`src/rtl/countdown_timer.sv`:
```
// Programmable down-counting timer: prescaled ticks, one-shot or periodic reload,
// single-cycle expiry pulse and busy/done status.
//
// state | meaning
// IDLE  | stopped; count holds its last value, load writes count directly
// RUN   | counting down one step per prescaled tick
// DONE  | one-shot finished (or started with N==0), count is 0 unless reloaded

module countdown_timer #(
  parameter int BITS     = 8,
  parameter int PRE_BITS = 4
) (
  input  logic                clock,
  input  logic                reset_n,
  input  logic                load,
  input  logic [BITS-1:0]     load_value,
  input  logic [PRE_BITS-1:0] prescale,
  input  logic                periodic,
  input  logic                start,
  input  logic                stop,
  output logic [BITS-1:0]     count,
  output logic                busy,
  output logic                done,
  output logic                expired
);

  typedef enum logic [1:0] {
    IDLE = 2'd0,
    RUN  = 2'd1,
    DONE = 2'd2
  } state_t;

  state_t              state, state_nxt;
  logic [BITS-1:0]     count_nxt;
  logic [BITS-1:0]     reload_reg, reload_nxt;
  logic [BITS-1:0]     start_value;
  logic [PRE_BITS-1:0] pre_cnt, pre_cnt_nxt;
  logic [PRE_BITS-1:0] pre_lat, pre_lat_nxt;
  logic                per_lat, per_lat_nxt;
  logic                expired_nxt;
  logic                tick;

  // A load on the same edge as start must feed the new value straight into the count.
  assign start_value = load ? load_value : reload_reg;
  assign tick        = (pre_cnt == pre_lat);

  always_ff @(posedge clock or negedge reset_n) begin
    if (!reset_n) begin
      state      <= IDLE;
      count      <= '0;
      reload_reg <= '0;
      pre_cnt    <= '0;
      pre_lat    <= '0;
      per_lat    <= 1'b0;
      expired    <= 1'b0;
    end else begin
      state      <= state_nxt;
      count      <= count_nxt;
      reload_reg <= reload_nxt;
      pre_cnt    <= pre_cnt_nxt;
      pre_lat    <= pre_lat_nxt;
      per_lat    <= per_lat_nxt;
      expired    <= expired_nxt;
    end
  end

  always_comb begin
    state_nxt   = state;
    count_nxt   = count;
    reload_nxt  = load ? load_value : reload_reg;
    pre_cnt_nxt = pre_cnt;
    pre_lat_nxt = pre_lat;
    per_lat_nxt = per_lat;
    expired_nxt = 1'b0;

    if (load && state != RUN) begin
      count_nxt = load_value;
    end

    if (stop) begin
      if (state != IDLE) begin
        state_nxt   = IDLE;
        pre_cnt_nxt = '0;
      end
    end else if (start) begin
      count_nxt   = start_value;
      pre_cnt_nxt = '0;
      pre_lat_nxt = prescale;
      per_lat_nxt = periodic;
      if (start_value == '0) begin
        state_nxt   = DONE;
        expired_nxt = 1'b1;
      end else begin
        state_nxt = RUN;
      end
    end else if (state == RUN) begin
      if (tick) begin
        pre_cnt_nxt = '0;
        if (count > BITS'(1)) begin
          count_nxt = count - BITS'(1);
        end else begin
          // Final tick: periodic reloads from the register without ever showing 0.
          expired_nxt = 1'b1;
          if (per_lat) begin
            count_nxt = reload_reg;
          end else begin
            count_nxt = '0;
            state_nxt = DONE;
          end
        end
      end else begin
        pre_cnt_nxt = pre_cnt + PRE_BITS'(1);
      end
    end
  end

  assign busy = (state == RUN);
  assign done = (state == DONE);

endmodule

```
`config.mk`:
```
export PLATFORM = ihp-sg13g2
export DESIGN_NAME = countdown_timer
export DESIGN_NICKNAME = d
export VERILOG_FILES = /design/src/rtl/countdown_timer.sv
export SDC_FILE = /design/constraint.sdc
export NUM_CORES = 1
export LEC_CHECK = 0
export BUFFER_PORTS_ARGS = -buffer_cell sg13g2_buf_4
export CORE_MARGIN = 22
export CORE_UTILIZATION = 61
export DETAILED_ROUTE_END_ITERATION = 10
export GPL_TIMING_DRIVEN = 0
export PLACE_DENSITY = 0.94
export SETUP_SLACK_MARGIN = 0.4
export SYNTH_ARGS = -nofsm -noshare
export SYNTH_HDL_FRONTEND = slang
export SYNTH_SLANG_ARGS = --single-unit
```
`constraint.sdc`:
```
create_clock -name clock -period 1.94 [get_ports clock]
set_input_delay 0.097 -clock clock [delete_from_list [all_inputs] [get_ports clock]]
set_output_delay 0.097 -clock clock [all_outputs]
set_load 0.02 [all_outputs]
```
======== Word level (Yosys, flattened, before mapping) ========
Index checks and enable logic that the tools add are counted.
word-level totals
  flip-flop bits (word level) ............. 28
  input bits .............................. 18
  output and inout bits ................... 11
operators by class
  $add $sub $neg .......................... 2
  $lt $le $gt $ge ......................... 1
  equal/unequal tests ..................... 7
  mux-type cells .......................... 27
  bitwise gates (word level) .............. 1
  reductions and logical operators ........ 8
operators with widths
  cell                 count
  $mux 8               8
  $mux 4               5
  $mux 2               8
  $gt 8x1->1 const B   1
  $logic_not 8->1      1
  $sub 8x1->8 const B  1
  $mux 1               6
  $ne 3x3->1 const B   2
  $reduce_bool 3->1    2
  $reduce_and 5->1     1
  $add 4x1->4 const B  1
  $eq 4x4->1           1
  $ne 2x1->1 const B   2
  $reduce_and 2->1     2
  $eq 2x1->1 const B   1
  $eq 2x2->1 const B   1
  $reduce_bool 2->1    1
  $logic_and 1x1->1    1
  $not 1->1            1

======== Logic depth before layout (Yosys ltp) ========
Gate-level depths: netlist of run 1.
  depth in word-level cells ............... 7
  depth in mapped cells ................... 6
  mapped depth without buffers ............ 6

======== Worst setup path before layout of run 1 ========
OpenSTA, ideal clock, no wires.
  kind .................................... reg2reg
  from .................................... register pre_cnt[0]
  to ...................................... register count[2]
  setup time .............................. 0.141 ns
  data arrival time ....................... 0.975 ns
  required time ........................... 1.799 ns
  path slack .............................. 0.824 ns
  stages on the path, launching flop included .. 7
  cells stage by stage .................... dfrbpq_1 xnor2_1 nand4_1 or2_2 buf_4 nor3_2 a221oi_1
on the way
  word-level cells in the longest chain between the ends .. 5
RTL lines
  element                 RTL line  source
  from (decl)             37        logic [PRE_BITS-1:0] pre_cnt, pre_cnt_nxt;
  from (signal assigned)  60        pre_cnt <= pre_cnt_nxt;
  $eq 4x4->1              45        assign tick = (pre_cnt == pre_lat);
  $mux 8                  97        if (tick) begin
  $mux 8                  96        end else if (state == RUN) begin
  $mux 8                  85        end else if (start) begin
  $mux 8                  80        if (stop) begin
  named net count_nxt[2]  34        logic [BITS-1:0] count_nxt;
  to (signal assigned)    58        count <= count_nxt;
  to (decl)               21        output logic [BITS-1:0] count,
The timed path passes the listed nets, and every way through them passes these cells.
A chain may end at the register's enable or synchronous reset.

======== Final worst setup path of run 1 ========
  from .................................... register pre_cnt[0]
  to ...................................... register count[1]
Same word-level chain as after synthesis.

==> impl_metrics.env, run 1 <==
export IMPL_syn_avg_cell_area_um2=17.43
export IMPL_relSlewSlack_pct=86.63
export IMPL_viasPerCell=7.242
export IMPL_setup_tns_ns=0
export IMPL_hold_depth=2
export IMPL_clk_latency_ns=0.20
export IMPL_crit_start="pre_cnt[0]"
export IMPL_crit_family="simple AND/OR/NAND/NOR gates"
export IMPL_grt_max_degree=9
export IMPL_status="completed"
export IMPL_rsz0062_at_grt="false"
export IMPL_cp_endpoint="count[1]"
export IMPL_taps=0
export IMPL_clock_sinks=28
export IMPL_root_buffer="buf_4"
export IMPL_powerDensity_nw_per_um2=399.5
export IMPL_critPathMaxStageDelay_ns=0.25
export IMPL_power_leakage_uw=0.09844
export IMPL_slew_violations=0
export IMPL_cts_clk_slew_worst_paths_ns=0.05
export IMPL_startpoint_type="flop"
export IMPL_end_kind="flop"
export IMPL_place_congestion=0.5285
export IMPL_synthFlopType="dfrbpq_1"
export IMPL_setup_viol=0
export IMPL_critPathMaxFanout=8
export IMPL_syn_num_nets=197
export IMPL_final_cell_mix="buf_4, dfrbpq_1, mux2_1"
export IMPL_fin_area_um2=3680
export IMPL_drive_above_1_share_pct=19.73
export IMPL_r2r_end="count[1]"
export IMPL_fin_crit_sh_pct=75.98
export IMPL_fp_row_count=18
export IMPL_syn_area_um2=3121
export IMPL_routed_wl_um=6766
export IMPL_grt_antenna_before_repair=0
export IMPL_ant_nets=0
export IMPL_grt_pass1_vias=1591
export IMPL_initial_core_util_pct=64.56
export IMPL_die_w_um=115.5
export IMPL_cts_tree="built"
export IMPL_wl_per_cell_um=30.34
export IMPL_yosys_cell_types_count=33
export IMPL_dp_hpwl_um=5400
export IMPL_grt_overflow_total=0
export IMPL_yosys_warnings=1
export IMPL_final_common_cell="buf_4"
export IMPL_cts_resized_gates=0
export IMPL_cp_arrival_ns=1.53
export IMPL_initialDrtViolationCount=136
export IMPL_area_growth_pct=17.91
export IMPL_path_class="reg -> reg"
export IMPL_ios=29
export IMPL_dieArea_um2=13350
export IMPL_cp_cell_sequence="xnor2_1, nand4_1, or2_2, buf_4, buf_1, nor3_2, a221oi_1"
export IMPL_cts_hold_fix_buffers=0
export IMPL_numCtsBuffers=5
export IMPL_path_depth=7
export IMPL_synth_seq_area_share_pct=43.96
export IMPL_dr_pass1_iters=4
export IMPL_n_antenna_cell=0
export IMPL_grt_pass1_wl_um=10590
export IMPL_postCtsSetupBuffers=0
export IMPL_maxCapViolCount=0
export IMPL_dpl_cell_area_um2=3607
export IMPL_coreArea_um2=4834
export IMPL_num_vias=1615
export IMPL_die_h_um=115.5
export IMPL_critPathRequiredTime_ns=1.99
export IMPL_yosys_register_bits=28
export IMPL_grt_usage_pct=7.049
export IMPL_post_route_min_period_ns=1.474
export IMPL_hold_class="in -> reg"
export IMPL_drv_fanout=0
export IMPL_ir_drop_v=0.005906
export IMPL_worst_pin_slew_ns=0.3352
export IMPL_worst_r2r_path_depth=7
export IMPL_crit_buf_inv=2
export IMPL_cts_buffer_depth=2
export IMPL_portBuffers=28
export IMPL_syn_inst=179
export IMPL_drc=0
export IMPL_fin_skew_ns=0.004782
export IMPL_crit_slowest_cell="dfrbpq_1"
export IMPL_htree_levels=2
export IMPL_report_final_hold_viol_count=0
export IMPL_final_nets=243
export IMPL_max_freq_ghz=0.6785
export IMPL_r2r_slack_ns=0.47
export IMPL_r2r_start="pre_cnt[0]"
how the worst min path moves through the flow:
stage               start       to
CTS                  stop  expired
finish               stop  expired
global route         stop  expired
detailed placement   stop  expired
global placement     stop  expired
floorplan            stop  expired
cells in the mapped netlist, types with 2 or more instances:
cell type / n / area [um2]
a21o_1: 3 / 38.10
a21oi_1: 5 / 45.36
a221oi_1: 7 / 101.6
a22oi_1: 4 / 43.39
and2_1: 4 / 36.29
and4_1: 2 / 29.03
buf_1: 3 / 21.77
buf_4: 2 / 29.03
dfrbpq_1: 28 / 1372
inv_1: 4 / 21.77
mux2_1: 22 / 399.2
nand2_1: 6 / 43.55
nand2b_1: 14 / 127.0
nand3b_1: 2 / 25.40
nand4_1: 2 / 21.77
nor2_1: 15 / 108.9
nor2b_1: 6 / 54.43
nor3_1: 3 / 27.22
nor3_2: 3 / 48.99
nor4_1: 5 / 54.43
o21ai_1: 14 / 127.0
or3_1: 2 / 25.40
or4_1: 4 / 58.06
xnor2_1: 6 / 87.09
xor2_1: 5 / 72.58
metal layers:
metal | up-vias | track usage, % | wire length (um)
Metal1 | 769 | - | -
Metal2 | 741 | 18.94 | 3249
Metal3 | 103 | 10.04 | 2801
Metal4 | 2 | 0.4202 | 713
Metal5 | - | 0 | 1
worst reg2reg max path, stage delays in order (launching register included):
cell	delay [ns]
dfrbpq_1	0.25
xnor2_1	0.12
nand4_1	0.23
or2_2	0.24
buf_4	0.10
buf_1	0.16
nor3_2	0.13
a221oi_1	0.10
final cells by class:
cell class,instances,area (um2)
multi-input cells,141,1667
flip-flops and latches,28,1372
fillers,201,1154
repair buffers,39,486.3
clock buffers,5,72.58
inverters,4,21.77
plain buffers,6,59.88
kinds of logic (layout without fill, tap and decap cells):
logic type | after synthesis | after routing | share of synthesized area, %
AND/OR/NAND/NOR | 75 | 75 | 24.13
AO/OA/AOI/OAI | 33 | 33 | 11.39
flip-flops | 28 | 28 | 43.96
multiplexers | 22 | 22 | 12.79
XOR/XNOR | 11 | 11 | 5.117
buffers and inverters | 10 | 54 | 2.616
metrics by stage:
step	utilization, %	hold WS (ns)	worst slack [ns]	total power [uW]	cells
floorplan	-	0.1529	0.8244	1128	179
global placement	72.97	0.2657	0.6936	1238	207
finish	76.13	0.06579	0.4661	1470	223
detailed placement	74.62	0.2774	0.5058	1262	218
global route	76.13	0.05401	0.4164	1528	223
CTS	76.13	0.05720	0.4777	1472	223
report_power, final:
group,total (uW),internal (uW),switching (uW)
Combinational,312,165,148
Clock,212,95.4,117
Sequential,946,869,76.1
Total,1470,1130,341
(Power assumes the default switching activity.)
==> inputs of run 2 (changes only) <==
- ABC_AREA: default -> 1
- CORE_UTILIZATION: 61 -> 57
- PLACE_DENSITY: 0.94 -> 0.89
- clock period: 1.94 -> 1.36 ns (I/O delays scaled with it)
==> run 2 against run 1 <==
Non-clock buffer count up 28. Die area rose by 7.2%. Final cell count increased by 43%. Core utilization increased by 2.0 points. Critical path type unchanged. Combinational power rose to 3.1 times the previous value. Largest power group unchanged. Area after synthesis grew 4.5%.
==> impl_metrics.env, run 2 <==
export IMPL_status="completed"
export IMPL_cts_clk_slew_worst_paths_ns=0.05
export IMPL_critPathMaxFanout=5
export IMPL_fin_crit_sh_pct=71.07
export IMPL_drv_fanout=0
export IMPL_final_nets=339
export IMPL_syn_avg_cell_area_um2=13.25
export IMPL_yosys_warnings=1
export IMPL_hold_class="in -> reg"
export IMPL_worst_pin_slew_ns=0.2339
export IMPL_critPathRequiredTime_ns=1.44
export IMPL_yosys_top_cells_area="dfrbpq_1, nand2_1, nor2_1"
export IMPL_n_antenna_cell=0
export IMPL_final_cell_mix="nand2_1, buf_4, buf_1"
export IMPL_report_final_hold_viol_count=0
export IMPL_num_vias=1788
export IMPL_powerDensity_nw_per_um2=637.9
export IMPL_grt_usage_pct=6.810
export IMPL_yosys_area_top_type="dfrbpq_1"
export IMPL_wl_metal3_um=2964
export IMPL_cts_buffer_depth=2
export IMPL_post_route_min_period_ns=0.9665
export IMPL_setup_viol=0
export IMPL_synth_top_cell_area_share_pct=42.07
export IMPL_layout_setup_ws_ns=0.3935
export IMPL_grt_max_degree=9
export IMPL_syn_inst=246
export IMPL_ant_nets=0
export IMPL_rsz0062_at_grt="true"
export IMPL_wl_metal4_um=282
export IMPL_fp_row_count=19
export IMPL_initialDrtViolationCount=95
export IMPL_drive_above_1_share_pct=35.74
export IMPL_wl_per_cell_um=22.39
export IMPL_place_ws_ns=0.1449
export IMPL_place_congestion=0.4891
export IMPL_fin_skew_ns=0.007817
export IMPL_ys_top_cells_by_count="nand2_1, nor2_1, inv_1"
export IMPL_grt_pass1_vias=1745
export IMPL_ios=29
export IMPL_setup_tns_ns=0
export IMPL_initial_core_util_pct=60.24
export IMPL_numCtsBuffers=5
export IMPL_dr_pass1_iters=4
export IMPL_grt_antenna_before_repair=0
export IMPL_die_h_um=119.6
export IMPL_coreArea_um2=5412
export IMPL_htree_levels=2
export IMPL_maxCapViolCount=0
export IMPL_path_class="reg -> reg"
export IMPL_startpoint_type="flop"
export IMPL_grt_overflow_total=0
export IMPL_max_freq_ghz=1.035
export IMPL_ff_latch_area_um2=1403
export IMPL_dieArea_um2=14310
export IMPL_yosys_register_bits=28
export IMPL_slew_violations=0
export IMPL_dp_hpwl_um=5072
export IMPL_power_leakage_uw=0.1077
export IMPL_multiInputGateArea_um2=1687
export IMPL_synth_seq_area_share_pct=42.07
export IMPL_cp_arrival_ns=1.05
export IMPL_clock_sinks=28
export IMPL_wl_metal2_um=3893
export IMPL_relSlewSlack_pct=90.67
export IMPL_r2r_slack_ns=0.39
export IMPL_clk_latency_ns=0.20
export IMPL_drc=0
export IMPL_synthFlopType="dfrbpq_1"
export IMPL_syn_num_nets=264
export IMPL_die_w_um=119.6
export IMPL_cts_tree="built"
export IMPL_portBuffers=27
export IMPL_final_common_cell="nand2_1"
export IMPL_top_layer="Metal5"
export IMPL_ir_drop_v=0.003997
export IMPL_area_growth_pct=29.66
export IMPL_root_buffer="buf_4"
export IMPL_end_kind="flop"
export IMPL_syn_area_um2=3260
export IMPL_grt_pass1_wl_um=10860
export IMPL_routed_wl_um=7142
export IMPL_viasPerCell=5.605
export IMPL_yosysMostFrequentCell="nand2_1"
export IMPL_taps=0
export IMPL_yosys_cell_types_count=25
export IMPL_nFillCells=228
run 2: cell types whose count changed after synthesis, moves of 5 or more:
cell,delta
nand2_1,+46
inv_1,+26
nor2_1,+21
mux2_1,-17
nand3_1,+15
nor2_2,+9
a21oi_1,+7
a221oi_1,-7
o21ai_1,-6
nand2_2,+5
nand2b_1,-5
nor4_1,-5
run 2: stage by stage:
| stage | power (uW) | std cells | instance area [um2] | hold slack [ns] | util, % |
|---|---|---|---|---|---|
| 5_1_grt | 2816 | 319 | 4228 | 0.04108 | 78.11 |
| 3_3_place_gp | 2125 | 273 | 3652 | 0.2315 | 67.48 |
| 6_report | 2697 | 319 | 4228 | 0.03902 | 78.11 |
| 2_1_floorplan | 1905 | 246 | 3260 | 0.1650 | - |
| 4_1_cts | 2568 | 304 | 4013 | 0.03135 | 74.15 |
| 3_5_place_dp | 2163 | 282 | 3718 | 0.2437 | 68.69 |
run 2: kinds of logic (layout without fill, tap and decap cells):
| family | after synthesis | count (layout) | synth area share (%) |
|---|---|---|---|
| DFF | 28 | 28 | 42.07 |
| AOI/OAI and AO/OA | 23 | 23 | 6.732 |
| buffers and inverters | 41 | 114 | 9.182 |
| muxes | 5 | 5 | 2.782 |
| and+or+nand+nor | 145 | 145 | 37.45 |
| xor gates and xnor gates | 4 | 4 | 1.781 |
run 2: timing repair:
action	4_1_cts	5_1_grt
setup buffers	17	15
gates resized for setup	24	28
pin swaps	13	18
gates cloned	0	0
endpoints found under the setup margin	12	15
hold buffers	0	0
run 2: layer usage:
metal	track usage, %	up-vias
Metal3	10.32	54
Metal5	0	-
Metal1	-	938
Metal4	0.2685	2
Metal2	17.62	794
run 2: area by class of cell:
type	count	share of cell area, %
multi-input combinational	177	39.91
buffer	5	2.017
clock buffer	5	1.717
timing repair buffer	68	17.94
inverter	36	5.236
sequential	28	33.18
run 2: where the power goes:
part	internal [uW]	switching [uW]
Combinational	450	516
Sequential	1330	93.2
Clock	136	174
run 2: path summary, 6_finish.rpt:
kind | from | to | cells after the start
worst max-delay path | count[2] | state[1] | 8
worst min-delay path | periodic | per_lat | 3
worst max register to register | count[2] | state[1] | 8
worst min register to register | state[1] | state[1] | 2
max in group asynchronous | reset_n | pre_lat[3] | 4
min in group asynchronous | reset_n | state[1] | 2
run 2: worst max-delay path, stage by stage (launching register included):
cell and delay, ns:
dfrbpq_2 0.21, nor2_2 0.09, nand2_2 0.08, nor2_2 0.10, buf_8 0.10, a21oi_2 0.06, nor3_2 0.10, nand2_1 0.07
nand2_1 0.03
==> inputs of run 3 (changes only) <==
- CORE_UTILIZATION: 57 -> 52
- PLACE_DENSITY: 0.89 -> 0.86
- clock period: 1.36 -> 0.88 ns (I/O delays scaled with it)
==> run 3 against run 2 <==
Largest power group is now combinational cells. Worst setup slack got worse by 0.71 ns. Sequential share of layout area fell by 6.6 points. Critical endpoint unchanged. Final cell count rose by 13%. Fmax shrank 19%. The run now ends with setup timing unresolved. First-iteration DRC count rose to 2.7 times the previous value. Power up 97%. Die area increased by 6.0%.
==> impl_metrics.env, run 3 (synthesis results as in run 2) <==
export IMPL_violations="setup timing"
export IMPL_dr_pass1_iters=5
export IMPL_die_w_um=123.2
export IMPL_initial_core_util_pct=54.79
export IMPL_layout_setup_ws_ns=-0.3156
export IMPL_critPathMaxFanout=4
export IMPL_max_freq_ghz=0.8364
export IMPL_place_ws_ns=-0.3002
export IMPL_ant_nets=0
export IMPL_path_class="reg -> reg"
export IMPL_drive_above_1_share_pct=50.83
export IMPL_cp_endpoint="state[1]"
export IMPL_cp_arrival_ns=1.29
export IMPL_cts_buffer_depth=2
export IMPL_fin_skew_ns=0.009368
export IMPL_wl_per_cell_um=31.54
export IMPL_wl_metal2_um=5310
export IMPL_hold_class="in -> reg"
export IMPL_final_cell_mix="nand2_1, buf_1, nor2_2"
export IMPL_hold_depth=2
export IMPL_grt_usage_pct=7.954
export IMPL_crit_start="count[1]"
export IMPL_grt_max_degree=9
export IMPL_grt_pass1_vias=2045
export IMPL_portBuffers=27
export IMPL_root_buffer="buf_4"
export IMPL_slew_violations=0
export IMPL_hp_start="prescale[0]"
export IMPL_n_antenna_cell=0
export IMPL_worst_pin_slew_ns=0.2176
export IMPL_status="finished, violations left"
export IMPL_power_leakage_uw=0.1095
export IMPL_viasPerCell=6.561
export IMPL_report_final_hold_viol_count=0
export IMPL_area_growth_pct=63.33
export IMPL_htree_levels=2
export IMPL_rsz0062_at_grt="true"
export IMPL_end_kind="flop"
export IMPL_routed_wl_um=11420
export IMPL_r2r_end="state[1]"
export IMPL_numCtsBuffers=5
export IMPL_drv_fanout=0
export IMPL_worst_r2r_path_depth=9
export IMPL_grt_overflow_total=0
export IMPL_num_vias=2375
export IMPL_fin_crit_sh_pct=135.9
export IMPL_post_route_min_period_ns=1.196
export IMPL_die_h_um=123.2
export IMPL_startpoint_type="flop"
export IMPL_wl_metal3_um=4479
export IMPL_clk_latency_ns=0.21
export IMPL_place_congestion=0.4929
export IMPL_dieArea_um2=15170
export IMPL_coreArea_um2=5951
export IMPL_initialDrtViolationCount=259
export IMPL_cts_tree="built"
export IMPL_grt_pass1_wl_um=13730
export IMPL_drc=0
export IMPL_cts_clk_slew_worst_paths_ns=0.06
export IMPL_grt_antenna_before_repair=0
export IMPL_setup_viol=15
export IMPL_r2r_start="count[1]"
export IMPL_critPathRequiredTime_ns=0.97
export IMPL_ios=29
export IMPL_relSlewSlack_pct=91.32
export IMPL_ir_drop_v=0.01251
export IMPL_fp_row_count=20
export IMPL_wl_metal4_um=1595
export IMPL_final_nets=379
export IMPL_power_total_uw=5314
export IMPL_powerDensity_nw_per_um2=997.9
export IMPL_fin_util_pct=89.48
export IMPL_r2r_slack_ns=-0.32
export IMPL_clock_sinks=28
export IMPL_taps=0
export IMPL_final_common_cell="nand2_1"
export IMPL_dp_hpwl_um=5264
export IMPL_maxCapViolCount=0
## run 3: final cells by class
type | count | area (um2)
fillers | 151 | 626.0
repair buffers | 108 | 1655
clock buffers | 8 | 94.35
plain buffers | 5 | 101.6
inverters | 36 | 254.0
multi-input cells | 177 | 1805
flip-flops and latches | 28 | 1415
## run 3: worst min-delay path by stage
| stage | endpoint | slack, ns |
|---|---|---|
| floorplan | count[0] | 0.14 |
| global placement | per_lat | 0.21 |
| detailed placement | per_lat | 0.22 |
| CTS | per_lat | -0.004 |
| global route | pre_lat[3] | 0.0002 |
| finish | pre_lat[0] | 0.02 |
## run 3: timing repair
| item | 4_1_cts | 5_1_grt |
|---|---|---|
| setup endpoints to repair | 62 | 39 |
| pin swaps | 26 | 29 |
| setup buffers | 37 | 34 |
| resized for setup | 91 | 51 |
| endpoints found under the hold margin | 1 | 1 |
## run 3: metrics by stage
step | instance area [um2] | setup TNS [ns] | hold WS (ns) | instances
2_1_floorplan | 3319 | -0.1930 | 0.1410 | 246
3_3_place_gp | 3710 | -1.676 | 0.2079 | 273
3_5_place_dp | 3776 | -3.194 | 0.2156 | 282
4_1_cts | 4823 | -0.9706 | -0.004316 | 327
5_1_grt | 5325 | -3.890 | 0.0001928 | 362
6_report | 5325 | -3.305 | 0.02249 | 362
## run 3: worst max-delay path: stages, from the launching register on
cell and delay [ns]:
dfrbpq_2 0.22, inv_2 0.03, nand3_1 0.12, nor2_2 0.11, buf_2 0.11, buf_8 0.09
a21oi_2 0.07, nor3_2 0.14, nand2_1 0.12, nand2_1 0.06
## run 3: per-layer routing
| layer | up-vias | share of wire [%] | GRT usage [%] |
|---|---|---|---|
| Metal1 | 1019 | - | - |
| Metal2 | 1112 | 47 | 20.91 |
| Metal3 | 234 | 39 | 11.46 |
| Metal4 | 10 | 14 | 0.7652 |
| Metal5 | - | 0.26 | 0 |
## run 3: report_power, final
part / total (uW) / internal, uW / switching, uW
Combinational: 2550 / 1380 / 1170
Sequential: 2200 / 2060 / 140
Clock: 567 / 250 / 317
